**config.mk**
```make
export PLATFORM = ihp-sg13g2
export DESIGN_NAME = rnn_seq_feeder
export DESIGN_NICKNAME = d
export VERILOG_FILES = /design/src/rtl/rnn_seq_feeder.sv
export SDC_FILE = /design/constraint.sdc
export NUM_CORES = 1
export LEC_CHECK = 0
export CAP_MARGIN = 0
export CORE_MARGIN = 24
export CORE_UTILIZATION = 25
export CTS_CLUSTER_DIAMETER = 200
export DETAILED_ROUTE_END_ITERATION = 6
export DONT_BUFFER_PORTS = 1
export HOLD_SLACK_MARGIN = 0.03
export PLACE_DENSITY = 0.51
export SLEW_MARGIN = 15
export SYNTH_ARGS = -nofsm -noshare
export SYNTH_HDL_FRONTEND = slang
export SYNTH_SLANG_ARGS = --single-unit
export TNS_END_PERCENT = 30
```
**constraint.sdc**
```tcl
create_clock -name clk -period 3.53 [get_ports clk]
set_input_delay 0.706 -clock clk [delete_from_list [all_inputs] [get_ports clk]]
set_output_delay 0.706 -clock clk [all_outputs]
set_load 0.02 [all_outputs]
```
**src/rtl/rnn_seq_feeder.sv**
```systemverilog
// rtl/rnn_seq_feeder.sv - sequence buffer and launcher feeding the recurrent core
// Ports: clk/rst (sync, active-high); s_valid/s_ready/s_data/s_last sample input;
// x_bus/x_valid/x_last/step_idx/core_rst_n drive the core; y_in core output,
// y_out/y_valid captured final-step result; err_long sticky overlong flag.
// Optional macro RNN_SEQ_STATS_EN adds seq_count and drop_count counters.
module rnn_seq_feeder #(
    parameter int INPUT_SIZE = 1,
    parameter int BW_IN      = 32,
    parameter int BW_OUT     = 32,
    parameter int FIFO_DEPTH = 16,
    parameter int IDX_W      = 8
) (
    input  logic                        clk,
    input  logic                        rst,
    input  logic                        s_valid,
    output logic                        s_ready,
    input  logic [INPUT_SIZE*BW_IN-1:0] s_data,
    input  logic                        s_last,
    output logic [INPUT_SIZE*BW_IN-1:0] x_bus,
    output logic                        x_valid,
    output logic                        x_last,
    output logic [IDX_W-1:0]            step_idx,
    output logic                        core_rst_n,
    input  logic [BW_OUT-1:0]           y_in,
    output logic [BW_OUT-1:0]           y_out,
    output logic                        y_valid,
    output logic                        err_long
`ifdef RNN_SEQ_STATS_EN
    ,
    output logic [15:0]                 seq_count,
    output logic [15:0]                 drop_count
`endif
);
    localparam int DW = INPUT_SIZE * BW_IN;
    localparam int AW = $clog2(FIFO_DEPTH);
    localparam int CW = AW + 1;

    typedef enum logic [1:0] {IDLE, CLEAR, RUN} state_t;
    state_t state, state_nxt;

    logic [DW:0]      mem [FIFO_DEPTH];
    logic [AW-1:0]    wr_ptr, rd_ptr;
    logic [CW-1:0]    fifo_cnt, seq_cnt, seq_cnt_nxt;
    logic             full, rdy_q, discard, overflow;
    logic             accept, push, pop, push_last, pop_last;
    logic [DW-1:0]    head_data;
    logic             head_last;
    logic [IDX_W-1:0] step_cnt;

    logic             x_valid_d, x_last_d, core_rst_n_d;
    logic [DW-1:0]    x_bus_d;
    logic [IDX_W-1:0] step_idx_d;

    assign full      = (fifo_cnt == CW'(FIFO_DEPTH));
    // While discarding an overlong sequence the input is drained regardless of fill.
    assign s_ready   = rdy_q && (!full || discard);
    assign accept    = s_valid && s_ready;
    assign push      = accept && !discard;
    assign push_last = push && s_last;
    assign pop_last  = pop && head_last;
    assign {head_last, head_data} = mem[rd_ptr];
    // A full buffer with no complete sequence can never launch: it is overlong.
    assign overflow  = full && (seq_cnt == '0) && !discard;

    always_comb begin
        seq_cnt_nxt = seq_cnt;
        if (push_last && !pop_last)
            seq_cnt_nxt = seq_cnt + CW'(1);
        else if (!push_last && pop_last)
            seq_cnt_nxt = seq_cnt - CW'(1);
    end

    always_ff @(posedge clk) begin
        if (push)
            mem[wr_ptr] <= {s_last, s_data};
    end

    always_ff @(posedge clk) begin
        if (rst || overflow) begin
            wr_ptr   <= '0;
            rd_ptr   <= '0;
            fifo_cnt <= '0;
        end else begin
            if (push)
                wr_ptr <= wr_ptr + AW'(1);
            if (pop)
                rd_ptr <= rd_ptr + AW'(1);
            if (push && !pop)
                fifo_cnt <= fifo_cnt + CW'(1);
            else if (!push && pop)
                fifo_cnt <= fifo_cnt - CW'(1);
        end
    end

    always_ff @(posedge clk) begin
        if (rst) begin
            rdy_q    <= 1'b0;
            seq_cnt  <= '0;
            discard  <= 1'b0;
            err_long <= 1'b0;
        end else begin
            rdy_q   <= 1'b1;
            seq_cnt <= seq_cnt_nxt;
            if (overflow) begin
                discard  <= 1'b1;
                err_long <= 1'b1;
            end else if (discard && accept && s_last) begin
                discard <= 1'b0;
            end
        end
    end

    always_ff @(posedge clk) begin
        if (rst)
            state <= IDLE;
        else
            state <= state_nxt;
    end

    always_comb begin
        state_nxt = state;
        case (state)
            IDLE:    if (seq_cnt != '0) state_nxt = CLEAR;
            CLEAR:   state_nxt = RUN;
            RUN:     if (head_last) state_nxt = (seq_cnt_nxt != '0) ? CLEAR : IDLE;
            default: state_nxt = IDLE;
        endcase
    end

    always_comb begin
        pop          = 1'b0;
        x_valid_d    = 1'b0;
        x_last_d     = 1'b0;
        x_bus_d      = '0;
        step_idx_d   = '0;
        core_rst_n_d = 1'b1;
        case (state)
            CLEAR: core_rst_n_d = 1'b0;
            RUN: begin
                pop        = 1'b1;
                x_valid_d  = 1'b1;
                x_last_d   = head_last;
                x_bus_d    = head_data;
                step_idx_d = step_cnt;
            end
            default: ;
        endcase
    end

    // Core-facing outputs are registered, so they trail the FSM state by one cycle.
    always_ff @(posedge clk) begin
        if (rst) begin
            x_bus      <= '0;
            x_valid    <= 1'b0;
            x_last     <= 1'b0;
            step_idx   <= '0;
            core_rst_n <= 1'b0;
            step_cnt   <= '0;
            y_out      <= '0;
            y_valid    <= 1'b0;
        end else begin
            x_bus      <= x_bus_d;
            x_valid    <= x_valid_d;
            x_last     <= x_last_d;
            step_idx   <= step_idx_d;
            core_rst_n <= core_rst_n_d;
            if (state == CLEAR)
                step_cnt <= '0;
            else if (pop)
                step_cnt <= step_cnt + IDX_W'(1);
            y_valid <= x_valid && x_last;
            if (x_valid && x_last)
                y_out <= y_in;
        end
    end

`ifdef RNN_SEQ_STATS_EN
    always_ff @(posedge clk) begin
        if (rst) begin
            seq_count  <= '0;
            drop_count <= '0;
        end else begin
            if (y_valid && seq_count != 16'hFFFF)
                seq_count <= seq_count + 16'd1;
            if (overflow && drop_count != 16'hFFFF)
                drop_count <= drop_count + 16'd1;
        end
    end
`endif

endmodule

```
**ihp-sg13g2_excerpts/config.mk**
```make
# From ihp-sg13g2/config.mk (excerpt)
# A value set with ?= is a default, which the design's own settings replace.
export DONT_USE_CELLS += \
sg13g2_lgcp_1 \
sg13g2_sighold \
sg13g2_slgcp_1 \
sg13g2_dfrbp_2
export IO_PLACER_V ?= Metal2
export IO_PLACER_H ?= Metal3
export CORE_MARGIN ?= 17.5
export PLACE_DENSITY ?= 0.65
export MIN_ROUTING_LAYER    ?= Metal2
export MAX_ROUTING_LAYER    ?= Metal5
```
**ihp-sg13g2_excerpts/tech.lef**
```lef
# From ihp-sg13g2/lef/sg13g2_tech.lef (excerpt)
LAYER Metal1
  TYPE ROUTING ;
  DIRECTION HORIZONTAL ;
  PITCH 0.42 ;
  WIDTH 0.16 ;
END Metal1
LAYER Metal2
  TYPE ROUTING ;
  DIRECTION VERTICAL ;
  PITCH 0.48 ;
  WIDTH 0.20 ;
END Metal2
LAYER Metal3
  TYPE ROUTING ;
  DIRECTION HORIZONTAL ;
  PITCH 0.42 ;
  WIDTH 0.20 ;
END Metal3
LAYER Metal4
  TYPE ROUTING ;
  DIRECTION VERTICAL ;
  PITCH 0.48 ;
  WIDTH 0.20 ;
END Metal4
LAYER Metal5
  TYPE ROUTING ;
  DIRECTION HORIZONTAL ;
  PITCH 0.42 ;
  WIDTH 0.20 ;
END Metal5
# From ihp-sg13g2/lef/sg13g2_stdcell.lef (excerpt)
SITE CoreSite
  CLASS CORE ;
  SIZE 0.48 BY 3.78 ;
END CoreSite
```
**ihp-sg13g2_excerpts/setRC.tcl**
```tcl
# From ihp-sg13g2/setRC.tcl (excerpt)
# kohm/um and pF/um, for estimates until the routed wires are extracted.
set_layer_rc -layer Metal2 -resistance 2.53519E-03 -capacitance 1.69121E-04
set_layer_rc -layer Metal3 -resistance 1.54329E-03 -capacitance 1.82832E-04
set_layer_rc -layer Metal4 -resistance 6.31424E-04 -capacitance 1.66454E-04
set_layer_rc -layer Metal5 -resistance 6.84051E-04 -capacitance 8.57431E-05
set_wire_rc -signal -resistance 2.07259E-03 -capacitance 1.73072E-04
set_wire_rc -clock -resistance 2.48603E-03 -capacitance 1.44812E-04
```
**ihp-sg13g2_excerpts/cells.lib**
```liberty
/* Parts of the Liberty data used for synthesis and timing (excerpt, values as in the source). It
   holds, for a selection of cell families, the type with the most instances after synthesis of run
   1. It also covers part of the worst setup path after layout of run 1. Delay tables are given for
   some arcs of that path, cut to the rows and columns near its slews and loads. Of an arc's
   conditions, only those that set its delay on the path are kept. Everything else is left out. */
/* ihp-sg13g2/lib/sg13g2_stdcell_typ_1p20V_25C.lib */
library (sg13g2_stdcell_typ_1p20V_25C) {
  delay_model : table_lookup;
  capacitive_load_unit (1,pf);
  leakage_power_unit : "1pW";
  time_unit : "1ns";
  voltage_unit : "1V";
  nom_temperature : 25;
  nom_voltage : 1.2;
  operating_conditions (sg13g2_stdcell_typ_1p20V_25C) {
    process : 1;
    temperature : 25;
    voltage : 1.2;
  }
  lu_table_template (TIMING_DELAY_7x7ds1) {
    variable_1 : input_net_transition;
    variable_2 : total_output_net_capacitance;
  }
  cell (sg13g2_and2_1) {
    area : 9.072;
    cell_leakage_power : 137.61;
    pin (X) {
      direction : "output";
      function : "(A*B)";
      timing () {
        related_pin : "B";
        timing_sense : positive_unate;
        timing_type : combinational;
        cell_fall (TIMING_DELAY_7x7ds1) {
          index_1 ("0.0186, 0.0966");
          index_2 ("0.001, 0.0234");
          values ( \
            "0.0614448, 0.117965", \
            "0.0973659, 0.155017" \
          );
        }
      }
    }
    pin (A) {
      direction : "input";
      capacitance : 0.00254256;
    }
    pin (B) {
      direction : "input";
      capacitance : 0.00253612;
    }
  }
  cell (sg13g2_buf_1) {
    area : 7.2576;
    cell_leakage_power : 110.317;
    pin (X) {
      direction : "output";
      function : "A";
      timing () {
        related_pin : "A";
        timing_sense : positive_unate;
        timing_type : combinational;
        cell_rise (TIMING_DELAY_7x7ds1) {
          index_1 ("0.0966, 0.174, 0.3294, 0.6408");
          index_2 ("0.0648, 0.108");
          values ( \
            "0.26469, 0.385024", \
            "0.286279, 0.406452", \
            "0.317797, 0.437829", \
            "0.363637, 0.483223" \
          );
        }
      }
    }
    pin (A) {
      direction : "input";
      capacitance : 0.00226339;
    }
  }
  cell (sg13g2_dfrbpq_1) {
    area : 48.9888;
    cell_leakage_power : 510.516;
    pin (Q) {
      direction : "output";
      function : "IQ";
      timing () {
        related_pin : "CLK";
        timing_sense : non_unate;
        timing_type : rising_edge;
        cell_rise (TIMING_DELAY_7x7ds1) {
          index_1 ("0.0186, 0.0966");
          index_2 ("0.0648, 0.108");
          values ( \
            "0.336742, 0.456284", \
            "0.374646, 0.494267" \
          );
        }
      }
    }
    pin (CLK) {
      direction : "input";
      capacitance : 0.00276968;
    }
    pin (D) {
      direction : "input";
      capacitance : 0.00141962;
    }
    pin (RESET_B) {
      direction : "input";
      capacitance : 0.00508666;
    }
    ff (IQ,IQN) {
      clear : "RESET_B'";
      clocked_on : "CLK";
      next_state : "D";
    }
  }
  cell (sg13g2_mux2_1) {
    area : 18.144;
    cell_leakage_power : 246.339;
    pin (X) {
      direction : "output";
      function : "(!S*A0)+(S*A1)";
    }
    pin (A0) {
      direction : "input";
      capacitance : 0.00278055;
    }
    pin (A1) {
      direction : "input";
      capacitance : 0.00288461;
    }
    pin (S) {
      direction : "input";
      capacitance : 0.00505031;
    }
  }
  cell (sg13g2_mux4_1) {
    area : 38.1024;
    pin (X) {
      direction : "output";
      function : "(A0*(!S0*!S1))+(A1*(S0*!S1))+(A2*(!S0*S1))+(A3*(S0*S1))";
      timing () {
        related_pin : "S0";
        timing_sense : negative_unate;
        timing_type : combinational;
        when : "(A2 * !A3 * S1)";
        cell_fall (TIMING_DELAY_7x7ds1) {
          index_1 ("0.174, 0.3294, 0.6408");
          index_2 ("0.001, 0.0234");
          values ( \
            "0.259685, 0.3404", \
            "0.296848, 0.377372", \
            "0.352369, 0.433161" \
          );
        }
      }
    }
    pin (A0) {
      direction : "input";
      capacitance : 0.0027824;
    }
    pin (A1) {
      direction : "input";
      capacitance : 0.00275974;
    }
    pin (A2) {
      direction : "input";
      capacitance : 0.00278105;
    }
    pin (A3) {
      direction : "input";
      capacitance : 0.00284281;
    }
    pin (S0) {
      direction : "input";
      capacitance : 0.00824878;
    }
    pin (S1) {
      direction : "input";
      capacitance : 0.00501805;
    }
  }
  cell (sg13g2_nand2_1) {
    area : 7.2576;
    cell_leakage_power : 81.2456;
    pin (Y) {
      direction : "output";
      function : "!(A*B)";
    }
    pin (A) {
      direction : "input";
      capacitance : 0.00288593;
    }
    pin (B) {
      direction : "input";
      capacitance : 0.00297812;
    }
  }
}
```
# After elaboration in Yosys (flattened, before gate mapping)
# Memories as Yosys holds them, arrays and structs flattened. A register that Yosys moved wholly into a read port is not among the register bits.
# Index checks and enable logic that the tools add are counted.
totals:
  out_inout_bits: 78
  reg_bits: 107
  mem_count: 1
  ram_bits: 528
  inputBits: 68
  latch_bits: 0
  mem_bits_ro: 0
memory_table:
  columns: ["name", "depth", "word_bits", "read_ports", "rd_clocked_by_memory_dff", "wr", "line", "rtl"]
  rows:
  - ["mem", 16, 33, 1, 1, 1, "41", "logic [DW:0] mem [FIFO_DEPTH];"]
op_classes:
  muxes: 17
  mul: 0
  eq_ne: 5
  n_shift: 0
  magnitude_cmp: 0
  n_div: 0
  n_bitwise: 1
  reduce_logical: 31
  add_sub_neg: 7
op_table:
  columns: ["cell", "n"]
  rows:
  - ["$mux W5", 4]
  - ["$logic_and A1 B1 Y1", 14]
  - ["$add A5 B1 Y5 const B", 2]
  - ["$reduce_bool A5 Y1", 2]
  - ["$sub A5 B1 Y5 const B", 2]
  - ["$add A4 B1 Y4 const B", 2]
  - ["$add A8 B1 Y8 const B", 1]
  - ["$mux W1", 8]
  - ["$mux W4", 2]
  - ["$logic_not A1 Y1", 6]
  - ["$pmux W2 S3", 1]
  - ["$eq A5 B5 Y1 const B", 1]
  - ["$logic_not A5 Y1", 1]
  - ["$mux W2", 2]
  - ["$ne A2 B2 Y1 const B", 2]
  - ["$reduce_bool A2 Y1", 2]
  - ["$reduce_or A2 Y1", 2]
  - ["$eq A2 B1 Y1 const B", 1]
  - ["$eq A2 B2 Y1 const B", 1]
  - ["$logic_not A2 Y1", 1]
  - ["$logic_or A1 B1 Y1", 2]
  - ["$reduce_and A2 Y1", 1]
  - ["$not A1 Y1", 1]

# Depth between registers and ports, before layout
# Gate-level depths: netlist of run 1.
logic_depth:
  depth_word: 15
  depth_mapped: 10

# Least setup slack after synthesis of run 1
# Ideal clock, no wire load.
synth_timing:
  path_kind: "input-to-reg"
  startpoint: "input s_valid"
  endpoint: "memory mem[6][10] (netlist name)"
  arrival_ns: 1.605
  path_buffers: 3
  required_time_ns: 3.408
  path_stages: 7
  setup_time_ns: 0.122
  slack_ns: 1.803
  cell_sequence: "nand3b_1 -> a21o_1 -> buf_8 -> nor4_1 -> buf_4 -> buf_4 -> mux2_1"
synth_between:
  elab_chain_len: 4
synth_lines:
  columns: ["element", "line", "rtl"]
  rows:
  - ["from (decl)", "15", "input logic s_valid,"]
  - ["$logic_and A1 B1 Y1", "57", "assign accept = s_valid && s_ready;"]
  - ["$logic_and A1 B1 Y1", "58", "assign push = accept && !discard;"]
  - ["$mux W1", "74", "if (push)"]
  - ["$mux W1 (not written as such)", "75", "mem[wr_ptr] <= {s_last, s_data};"]
  - ["to (decl)", "41", null]
# No other way between the ends.

# The excerpt's cells in the synthesized netlist of run 1
synth_cells_by_type:
  columns: ["lib_cell", "n", "total_area_um2"]
  rows:
  - ["dfrbpq_1", 639, 31303.8]
  - ["mux2_1", 523, 9489.3]
  - ["mux4_1", 163, 6210.7]
  - ["buf_1", 112, 812.9]
  - ["nand2_1", 104, 754.8]
  - ["and2_1", 47, 426.4]
  - ["types not in the excerpt (31)", 289, 3806.5]
  - ["all cells", 1877, 52804.4]

# Slew, load and delay along the final worst setup path of run 1
# Extracted parasitics: loads include the wires, and delays are computed at the effective capacitance, not at the whole load.
layout_path_start:
  path_kind: "reg-to-reg"
  launch_clock_arrival_ns: 0.3440
layout_path_arcs:
  columns: ["lib_cell", "arc", "edge_in_out", "wire_delay_in_ns", "input_slew_ns", "output_load_pF", "arc_delay_ns", "out_arrival_ns"]
  rows:
  - ["dfrbpq_1", "CLK -> Q", "rise -> rise", 0.0000, 0.0242, 0.0739, 0.3639, 0.7079]
  - ["buf_2", "A -> X", "rise -> rise", 0.0014, 0.3024, 0.0724, 0.2566, 0.9659]
  - ["buf_1", "A -> X", "rise -> rise", 0.0032, 0.1544, 0.0854, 0.3339, 1.3030]
  - ["buf_1", "A -> X", "rise -> rise", 0.0040, 0.3495, 0.0847, 0.3747, 1.6817]
  - ["mux4_1", "S0 -> X", "rise -> fall", 0.0014, 0.3479, 0.0118, 0.3389, 2.0220]
  - ["mux4_1", "A2 -> X", "fall -> fall", 0.0002, 0.0698, 0.0097, 0.2224, 2.2447]
  - ["and2_1", "B -> X", "fall -> fall", 0.0001, 0.0632, 0.0028, 0.0867, 2.3315]
layout_capture:
  arrival_ns: 2.3315
  required_time_ns: 3.7555
  slack_ns: 1.4240

==> results of run 1 <==
## cell families after synthesis
group	count (synthesis)	synth area share, %
other cells	1	0.0137
mux	686	29.7
xor+xnor	23	0.632
simple gates	242	3.88
buf+inv	220	5.27
flops	639	59.3
compound gates	66	1.19
## final cells by class
type	count	area [um^2]	share of cell area, %
Timing Repair Buffer	164	1250	2.07
Inverter	8	45.4	0.0752
Clock buffer	97	4400	7.29
Multi-Input combinational cell	1017	18700	31.0
Sequential cell	639	31300	51.9
Tie cell	639	4640	7.68
Clock inverter	1	5.44	0.00902
## per-layer routing
metal	wire [um]	part of all wire [%]	GRT usage, %	vias up
Metal1	-	-	-	8184
Metal2	48900	49	10.9	6791
Metal3	49500	50	9.00	72
Metal4	463	0.47	0	2
Metal5	14	0.014	0	-
## power groups by stage
stage / registers (mW) / clock network [mW] / logic, mW
2_1_floorplan: 11.0 / 0 / 1.65
3_3_place_gp: 11.1 / 0 / 1.84
3_5_place_dp: 11.1 / 0 / 1.84
4_1_cts: 11.0 / 6.28 / 1.86
5_1_grt: 11.0 / 6.54 / 1.99
6_report: 11.0 / 6.17 / 1.83
## worst register-to-register path: cells and delay by family, from the launching register on
kind,cells,stage delay (ns)
buf+inv,3,0.98
mux,2,0.56
flops,1,0.36
simple gates,1,0.09
## sequential cells by signal, summed over array words and instances (netlist names), 5 cells and up, named ones only
register  cells
seq_cnt       5
step_idx      8
x_bus        32
y_out        32
fifo_cnt      5
mem         528
step_cnt      8
## cell usage after synthesis (all sizes together)
master / number
nand4: 8
xnor2: 12
a22oi: 2
buf: 212
nor2: 36
nor2b: 7
a21o: 2
or2: 1
dfrbpq: 639
mux4: 163
and2: 47
or4: 1
xor2: 11
nand3b: 2
a21oi: 47
o21ai: 15
or3: 1
nand2b: 4
tiehi: 1
nor4: 5
nand2: 104
mux2: 523
and4: 2
nand3: 13
inv: 8
and3: 4
nor3: 7
## metrics by stage
stage,utilization [%],worst slack (ns)
2_1_floorplan,-,1.80
3_5_place_dp,26.9,1.04
6_report,29.0,1.42
4_1_cts,29.0,1.39
3_3_place_gp,26.9,1.03
5_1_grt,29.0,1.26
## final timing paths
| path | start | to | slack (ns) | cells past startpoint |
|---|---|---|---|---|
| setup / recovery | flip-flop | x_bus[9] | 1.42 | 6 |
| hold / removal | step_cnt[7] | step_idx[7] | 0.28 | 1 |
| setup reg to reg | flip-flop | x_bus[9] | 1.42 | 6 |
| hold reg to reg | step_cnt[7] | step_idx[7] | 0.28 | 1 |
==> flow_results.xml, run 1 <==
<?xml version="1.0" encoding="UTF-8"?>
<metrics>
  <group name="power">
    <metric name="seqPwrFrac" unit="%">57.9</metric>
    <metric name="gate_power_share" unit="%">9.6</metric>
    <metric name="power.net_switching" unit="mW">3.15</metric>
    <metric name="ir_drop" unit="mV">3.29</metric>
    <metric name="power.total" unit="mW">19.0</metric>
    <metric name="total_leakage_power" unit="nW">9620</metric>
    <metric name="power_report.internal_total" unit="mW">15.8</metric>
    <metric name="swShare" unit="%">16.6</metric>
    <metric name="share_clk_of_total_power" unit="%">32.5</metric>
    <metric name="power_per_cell_area" unit="mW/mm^2">315</metric>
  </group>
  <group name="drt">
    <metric name="detail_route.wirelength" unit="mm">98.8</metric>
    <metric name="drtPass1Iterations" unit="">4</metric>
    <metric name="avgViaCountPerCell" unit="">5.87</metric>
    <metric name="route.antenna.remaining_nets" unit="">0</metric>
    <metric name="route.detailed.wl_per_inst" unit="um">38.5</metric>
    <metric name="detailedRoute.firstIterationViolations" unit="">445</metric>
    <metric name="vias" unit="">15000</metric>
    <metric name="drc" unit="">0</metric>
  </group>
  <group name="worst_hold_path">
    <metric name="hp-class" unit="">flip-flop to flip-flop</metric>
  </group>
  <group name="grt">
    <metric name="grt_start_max_net_pins" unit="">46</metric>
    <metric name="total_gr_overflow" unit="">0</metric>
    <metric name="grt_pass1_wl" unit="mm">142</metric>
    <metric name="antenna_found_initial" unit="">2</metric>
    <metric name="globalRouteTotalUtil" unit="%">4.93</metric>
    <metric name="grt_pass1_vias" unit="">16900</metric>
  </group>
  <group name="worst_setup_path">
    <metric name="start_kind" unit="">flip-flop</metric>
    <metric name="critical-path-slowest-cell" unit="">sg13g2_buf_1</metric>
    <metric name="worst-endpoint-required" unit="ns">3.76</metric>
    <metric name="critical_path_arrival" unit="ns">2.33</metric>
    <metric name="critical_path.max_stage_delay" unit="ns">0.37</metric>
    <metric name="worstPathCellList" unit="">buf_2 -&gt; buf_1 -&gt; buf_1 -&gt; mux4_1 -&gt; mux4_1 -&gt; and2_1</metric>
    <metric name="cp-end-kind" unit="">flip-flop</metric>
    <metric name="critical_path_peak_fanout" unit="">8</metric>
    <metric name="worst-setup-path-type" unit="">flip-flop to flip-flop</metric>
    <metric name="cp_num_buf_inv" unit="">3</metric>
    <metric name="critPathTopFamily" unit="">buffers and inverters</metric>
  </group>
  <group name="placed_design">
    <metric name="gpl.final_weighted_congestion" unit="">0.510</metric>
    <metric name="place.detailed.hpwl" unit="mm">70.7</metric>
    <metric name="dpl.cell_count" unit="">2467</metric>
    <metric name="post_dp_cell_area" unit="mm^2">0.0559</metric>
    <metric name="io_buffers" unit="">0</metric>
  </group>
  <group name="floorplanning">
    <metric name="num_rows" unit="">120</metric>
    <metric name="core_region_area" unit="mm^2">0.208</metric>
    <metric name="effective_utilization_at_floorplan" unit="%">25.3</metric>
    <metric name="floorplan.die_area" unit="mm^2">0.258</metric>
    <metric name="floorplan.die.height" unit="um">508</metric>
    <metric name="tap_cells" unit="">0</metric>
    <metric name="top_level_ports" unit="">146</metric>
    <metric name="floorplan.die.width" unit="um">508</metric>
  </group>
  <group name="sta">
    <metric name="achievable-frequency" unit="MHz">475</metric>
    <metric name="holdWs" unit="ns">0.282</metric>
    <metric name="timing_max_transition_violations_final" unit="">0</metric>
    <metric name="finalWorstPathRequiredPeriod" unit="ns">2.11</metric>
    <metric name="number_of_max_fanout_violations_in_the_final_report" unit="">1</metric>
    <metric name="period_share" unit="%">59.7</metric>
    <metric name="max-slew-margin-rel" unit="%">73.1</metric>
    <metric name="finalHoldViolations" unit="">0</metric>
    <metric name="final_count_of_negative_setup_slack_endpoints" unit="">0</metric>
    <metric name="rsz0062_at_grt" unit="">no</metric>
    <metric name="timing.setup.tns" unit="ns">0</metric>
    <metric name="finalClockSkew" unit="ns">0.0119</metric>
    <metric name="worst-slew-pin-transition" unit="ns">0.675</metric>
  </group>
  <group name="yosys">
    <metric name="synth.top_cells.by_area" unit="">sg13g2_dfrbpq_1 59%, sg13g2_mux2_1 18%, sg13g2_mux4_1 12%</metric>
    <metric name="synth.cell_area" unit="mm^2">0.0528</metric>
    <metric name="synthDistinctLibCells" unit="">37</metric>
    <metric name="ys_seq_elements" unit="">639</metric>
    <metric name="biggest_area_consumer_among_synthesized_cells" unit="">sg13g2_dfrbpq_1</metric>
    <metric name="netlist.area_leader.share" unit="%">59.3</metric>
    <metric name="synthCells" unit="">1877</metric>
    <metric name="avgSynthCellArea" unit="um^2">28.1</metric>
    <metric name="synth_sequential_area_ratio" unit="%">59.3</metric>
    <metric name="yosysWarnings" unit="">1</metric>
  </group>
  <group name="layout">
    <metric name="areaGrowthSynthToFinish" unit="%">14.3</metric>
    <metric name="n_antenna_cell" unit="">0</metric>
    <metric name="nets" unit="">2634</metric>
    <metric name="instances_no_fill" unit="">2565</metric>
    <metric name="final_area" unit="mm^2">0.0604</metric>
    <metric name="final_layout_size_suffix_gt1_share" unit="%">4.99</metric>
    <metric name="fill_cells" unit="">13300</metric>
    <metric name="most-common-layout-cells" unit="">639 x sg13g2_dfrbpq_1, 639 x sg13g2_tiehi, 523 x sg13g2_mux2_1, 163 x sg13g2_mux4_1, 145 x sg13g2_buf_1</metric>
  </group>
  <group name="cts">
    <metric name="clkTransAtPathRegs" unit="ns">0.02</metric>
    <metric name="clock-root-buffer" unit="">sg13g2_buf_16</metric>
    <metric name="cts.repair_timing.setup_buffer_count" unit="">0</metric>
    <metric name="cts.sinks" unit="">639</metric>
    <metric name="insertion_delay" unit="ns">0.35</metric>
    <metric name="clockBufferDepth" unit="">3</metric>
    <metric name="tritoncts" unit="">done</metric>
    <metric name="cts_made_buffers" unit="">97</metric>
    <metric name="cts.hold.buffers_added" unit="">0</metric>
    <metric name="resized_after_cts" unit="">0</metric>
    <metric name="cts-htree-levels" unit="">4</metric>
  </group>
  <group name="run_status">
    <metric name="violations" unit="">max-fanout violations</metric>
    <metric name="status" unit="">complete, but fails checks</metric>
  </group>
  <group name="job">
    <metric name="drv.max_cap_violation_count" unit="">0</metric>
  </group>
</metrics>
No activity file was read; power rests on OpenSTA's default activity.
==> run 2: changes to the inputs <==
- PLACE_DENSITY: 0.51 -> 0.52
- clock period: 3.53 -> 1.8 ns (I/O delays scaled with it)
==> run 2 against run 1 <==
Compared with the run above:
- the flow still finishes with violations (max-fanout violations)
- total power increased by 97%
- sequential share of layout area decreased by 1.2 points
- design area increased by 2.4%
- flip-flop and latch count unchanged
- die area unchanged
- global-route usage about the same
- via count increased by 1.6%
- clock-buffer cell count unchanged
- routed wire length decreased by 0.44%
- sequential power increased by 96%
- largest power group unchanged
==> flow_results.xml, run 2 (synthesis gave the netlist of run 1 again) <==
<?xml version="1.0" encoding="UTF-8"?>
<metrics>
  <group name="worst_setup_path">
    <metric name="critical-path-slowest-cell" unit="">sg13g2_nor4_2</metric>
    <metric name="worstPathCellList" unit="">nor4_2 -&gt; a21o_1 -&gt; nor3_2 -&gt; nand2_1 -&gt; buf_4 -&gt; buf_4 -&gt; mux2_1</metric>
    <metric name="critical_path_peak_fanout" unit="">9</metric>
    <metric name="worst-endpoint-required" unit="ns">2.02</metric>
    <metric name="critPathTopFamily" unit="">simple AND/OR/NAND/NOR gates</metric>
    <metric name="cp-end-kind" unit="">flip-flop</metric>
    <metric name="worst-setup-path-type" unit="">flip-flop to flip-flop</metric>
    <metric name="critical_path_cell_count" unit="">7</metric>
    <metric name="critical_path_arrival" unit="ns">1.85</metric>
    <metric name="start_kind" unit="">flip-flop</metric>
    <metric name="reg2regPathDepth" unit="">7</metric>
    <metric name="critical_path.max_stage_delay" unit="ns">0.28</metric>
    <metric name="cp_common_cell" unit="">sg13g2_buf_4</metric>
    <metric name="cp_num_buf_inv" unit="">2</metric>
  </group>
  <group name="sta">
    <metric name="number_of_max_fanout_violations_in_the_final_report" unit="">2</metric>
    <metric name="finalHoldViolations" unit="">0</metric>
    <metric name="max-slew-margin-rel" unit="%">84.7</metric>
    <metric name="finalWorstPathRequiredPeriod" unit="ns">1.63</metric>
    <metric name="period_share" unit="%">90.4</metric>
    <metric name="worst-slew-pin-transition" unit="ns">0.385</metric>
    <metric name="achievable-frequency" unit="MHz">614</metric>
    <metric name="finalClockSkew" unit="ns">0.0124</metric>
    <metric name="timing_max_transition_violations_final" unit="">0</metric>
    <metric name="final_count_of_negative_setup_slack_endpoints" unit="">0</metric>
    <metric name="timing.setup.tns" unit="ns">0</metric>
    <metric name="holdWs" unit="ns">0.133</metric>
    <metric name="rsz0062_at_grt" unit="">no</metric>
  </group>
  <group name="placed_design">
    <metric name="place.detailed.hpwl" unit="mm">70.4</metric>
    <metric name="io_buffers" unit="">0</metric>
    <metric name="dpl.cell_count" unit="">2497</metric>
    <metric name="gpl.final_weighted_congestion" unit="">0.508</metric>
  </group>
  <group name="cts">
    <metric name="cts.sinks" unit="">639</metric>
    <metric name="clockBufferDepth" unit="">3</metric>
    <metric name="clock-root-buffer" unit="">sg13g2_buf_16</metric>
    <metric name="resized_after_cts" unit="">0</metric>
    <metric name="cts_made_buffers" unit="">97</metric>
    <metric name="cts-htree-levels" unit="">4</metric>
    <metric name="insertion_delay" unit="ns">0.35</metric>
    <metric name="tritoncts" unit="">done</metric>
    <metric name="clkTransAtPathRegs" unit="ns">0.03</metric>
  </group>
  <group name="floorplanning">
    <metric name="num_rows" unit="">120</metric>
    <metric name="floorplan.die.height" unit="um">508</metric>
    <metric name="top_level_ports" unit="">146</metric>
    <metric name="effective_utilization_at_floorplan" unit="%">25.3</metric>
    <metric name="floorplan.die.width" unit="um">508</metric>
    <metric name="floorplan.die_area" unit="mm^2">0.258</metric>
    <metric name="core_region_area" unit="mm^2">0.208</metric>
    <metric name="tap_cells" unit="">0</metric>
  </group>
  <group name="layout">
    <metric name="instances_no_fill" unit="">2630</metric>
    <metric name="max_flop_register" unit="">mem</metric>
    <metric name="areaGrowthSynthToFinish" unit="%">17.1</metric>
    <metric name="most-common-layout-cells" unit="">639 x sg13g2_dfrbpq_1, 639 x sg13g2_tiehi, 523 x sg13g2_mux2_1, 163 x sg13g2_mux4_1, 104 x sg13g2_nand2_1</metric>
    <metric name="nets" unit="">2698</metric>
    <metric name="largest_reg_flops" unit="">528</metric>
    <metric name="final_layout_size_suffix_gt1_share" unit="%">8.86</metric>
    <metric name="reg_top3" unit="">mem (528), x_bus (32), y_out (32)</metric>
  </group>
  <group name="drt">
    <metric name="detail_route.wirelength" unit="mm">98.4</metric>
    <metric name="avgViaCountPerCell" unit="">5.82</metric>
    <metric name="metal4RoutedLength" unit="um">245</metric>
    <metric name="route.detailed.wl_per_inst" unit="um">37.4</metric>
    <metric name="route.antenna.remaining_nets" unit="">0</metric>
    <metric name="dr.max_layer_used" unit="">Metal5</metric>
    <metric name="vias" unit="">15300</metric>
    <metric name="drc" unit="">0</metric>
    <metric name="drtPass1Iterations" unit="">4</metric>
    <metric name="metal2_length" unit="mm">48.6</metric>
    <metric name="route.metal3.wl" unit="mm">49.5</metric>
    <metric name="detailedRoute.firstIterationViolations" unit="">379</metric>
  </group>
  <group name="worst_hold_path">
    <metric name="hp-class" unit="">primary input to flip-flop</metric>
    <metric name="worst_hold_path.num_cells" unit="">2</metric>
  </group>
  <group name="grt">
    <metric name="grt_pass1_wl" unit="mm">143</metric>
    <metric name="antenna_found_initial" unit="">2</metric>
    <metric name="total_gr_overflow" unit="">0</metric>
    <metric name="globalRouteTotalUtil" unit="%">4.93</metric>
    <metric name="grt_pass1_vias" unit="">17300</metric>
    <metric name="grt_start_max_net_pins" unit="">41</metric>
  </group>
  <group name="power">
    <metric name="power_per_cell_area" unit="mW/mm^2">605</metric>
    <metric name="total_leakage_power" unit="nW">9560</metric>
    <metric name="ir_drop" unit="mV">7.32</metric>
  </group>
  <group name="job">
    <metric name="drv.max_cap_violation_count" unit="">0</metric>
  </group>
  <group name="run_status">
    <metric name="status" unit="">complete, but fails checks</metric>
    <metric name="violations" unit="">max-fanout violations</metric>
  </group>
</metrics>
run 2: changes by cell type in the layout (fill, tap and decap cells not counted):
cell                  before  now
sg13g2_antennanp           0    1
sg13g2_buf_1             145   77
sg13g2_buf_2              14   59
sg13g2_buf_4               5   39
sg13g2_buf_8               0   26
sg13g2_dlygate4sd3_1       0   27
run 2: per-stage QoR:
stage,instance area (um^2),utilization (%),setup slack (ns),power [mW]
6_report,61800,29.7,0.172,37.4
4_1_cts,61800,29.6,0.107,37.7
3_3_place_gp,56900,27.3,0.0593,25.4
2_1_floorplan,57400,-,0.419,24.7
5_1_grt,61800,29.7,0.0179,38.6
3_5_place_dp,56900,27.3,0.0762,25.4
run 2: timing repair:
item,CTS,global route
setup buffers,0,0
endpoints found under the hold margin,40,0
hold buffers,27,0
run 2: worst paths after layout:
kind	endpoint	slack [ns]	from
max	mem[5][5]	0.17	fifo_cnt[0]
min	y_out[9]	0.13	y_in[9]
min reg2reg	step_idx[7]	0.28	step_cnt[7]
max reg2reg	mem[5][5]	0.17	fifo_cnt[0]
run 2: area by class of cell:
class                   count  area (um^2)
multi-input cells        1017        18700
clock buffers              97         4400
fillers                 13200       147000
tie cells                 639         4640
inverters                   8         45.4
diodes                      1         5.44
clock inverters             1         5.44
repair buffers            228         2710
flip-flops and latches    639        31300
run 2: metal layers:
layer / track usage, % / up-vias
Metal5: 0 / -
Metal4: 0 / 4
Metal3: 9.13 / 43
Metal2: 10.7 / 6938
Metal1: - / 8311
run 2: power breakdown:
part / internal [mW] / switching, mW
clock: 7.83 / 4.28
sequential: 21.0 / 0.539
combinational: 2.34 / 1.38
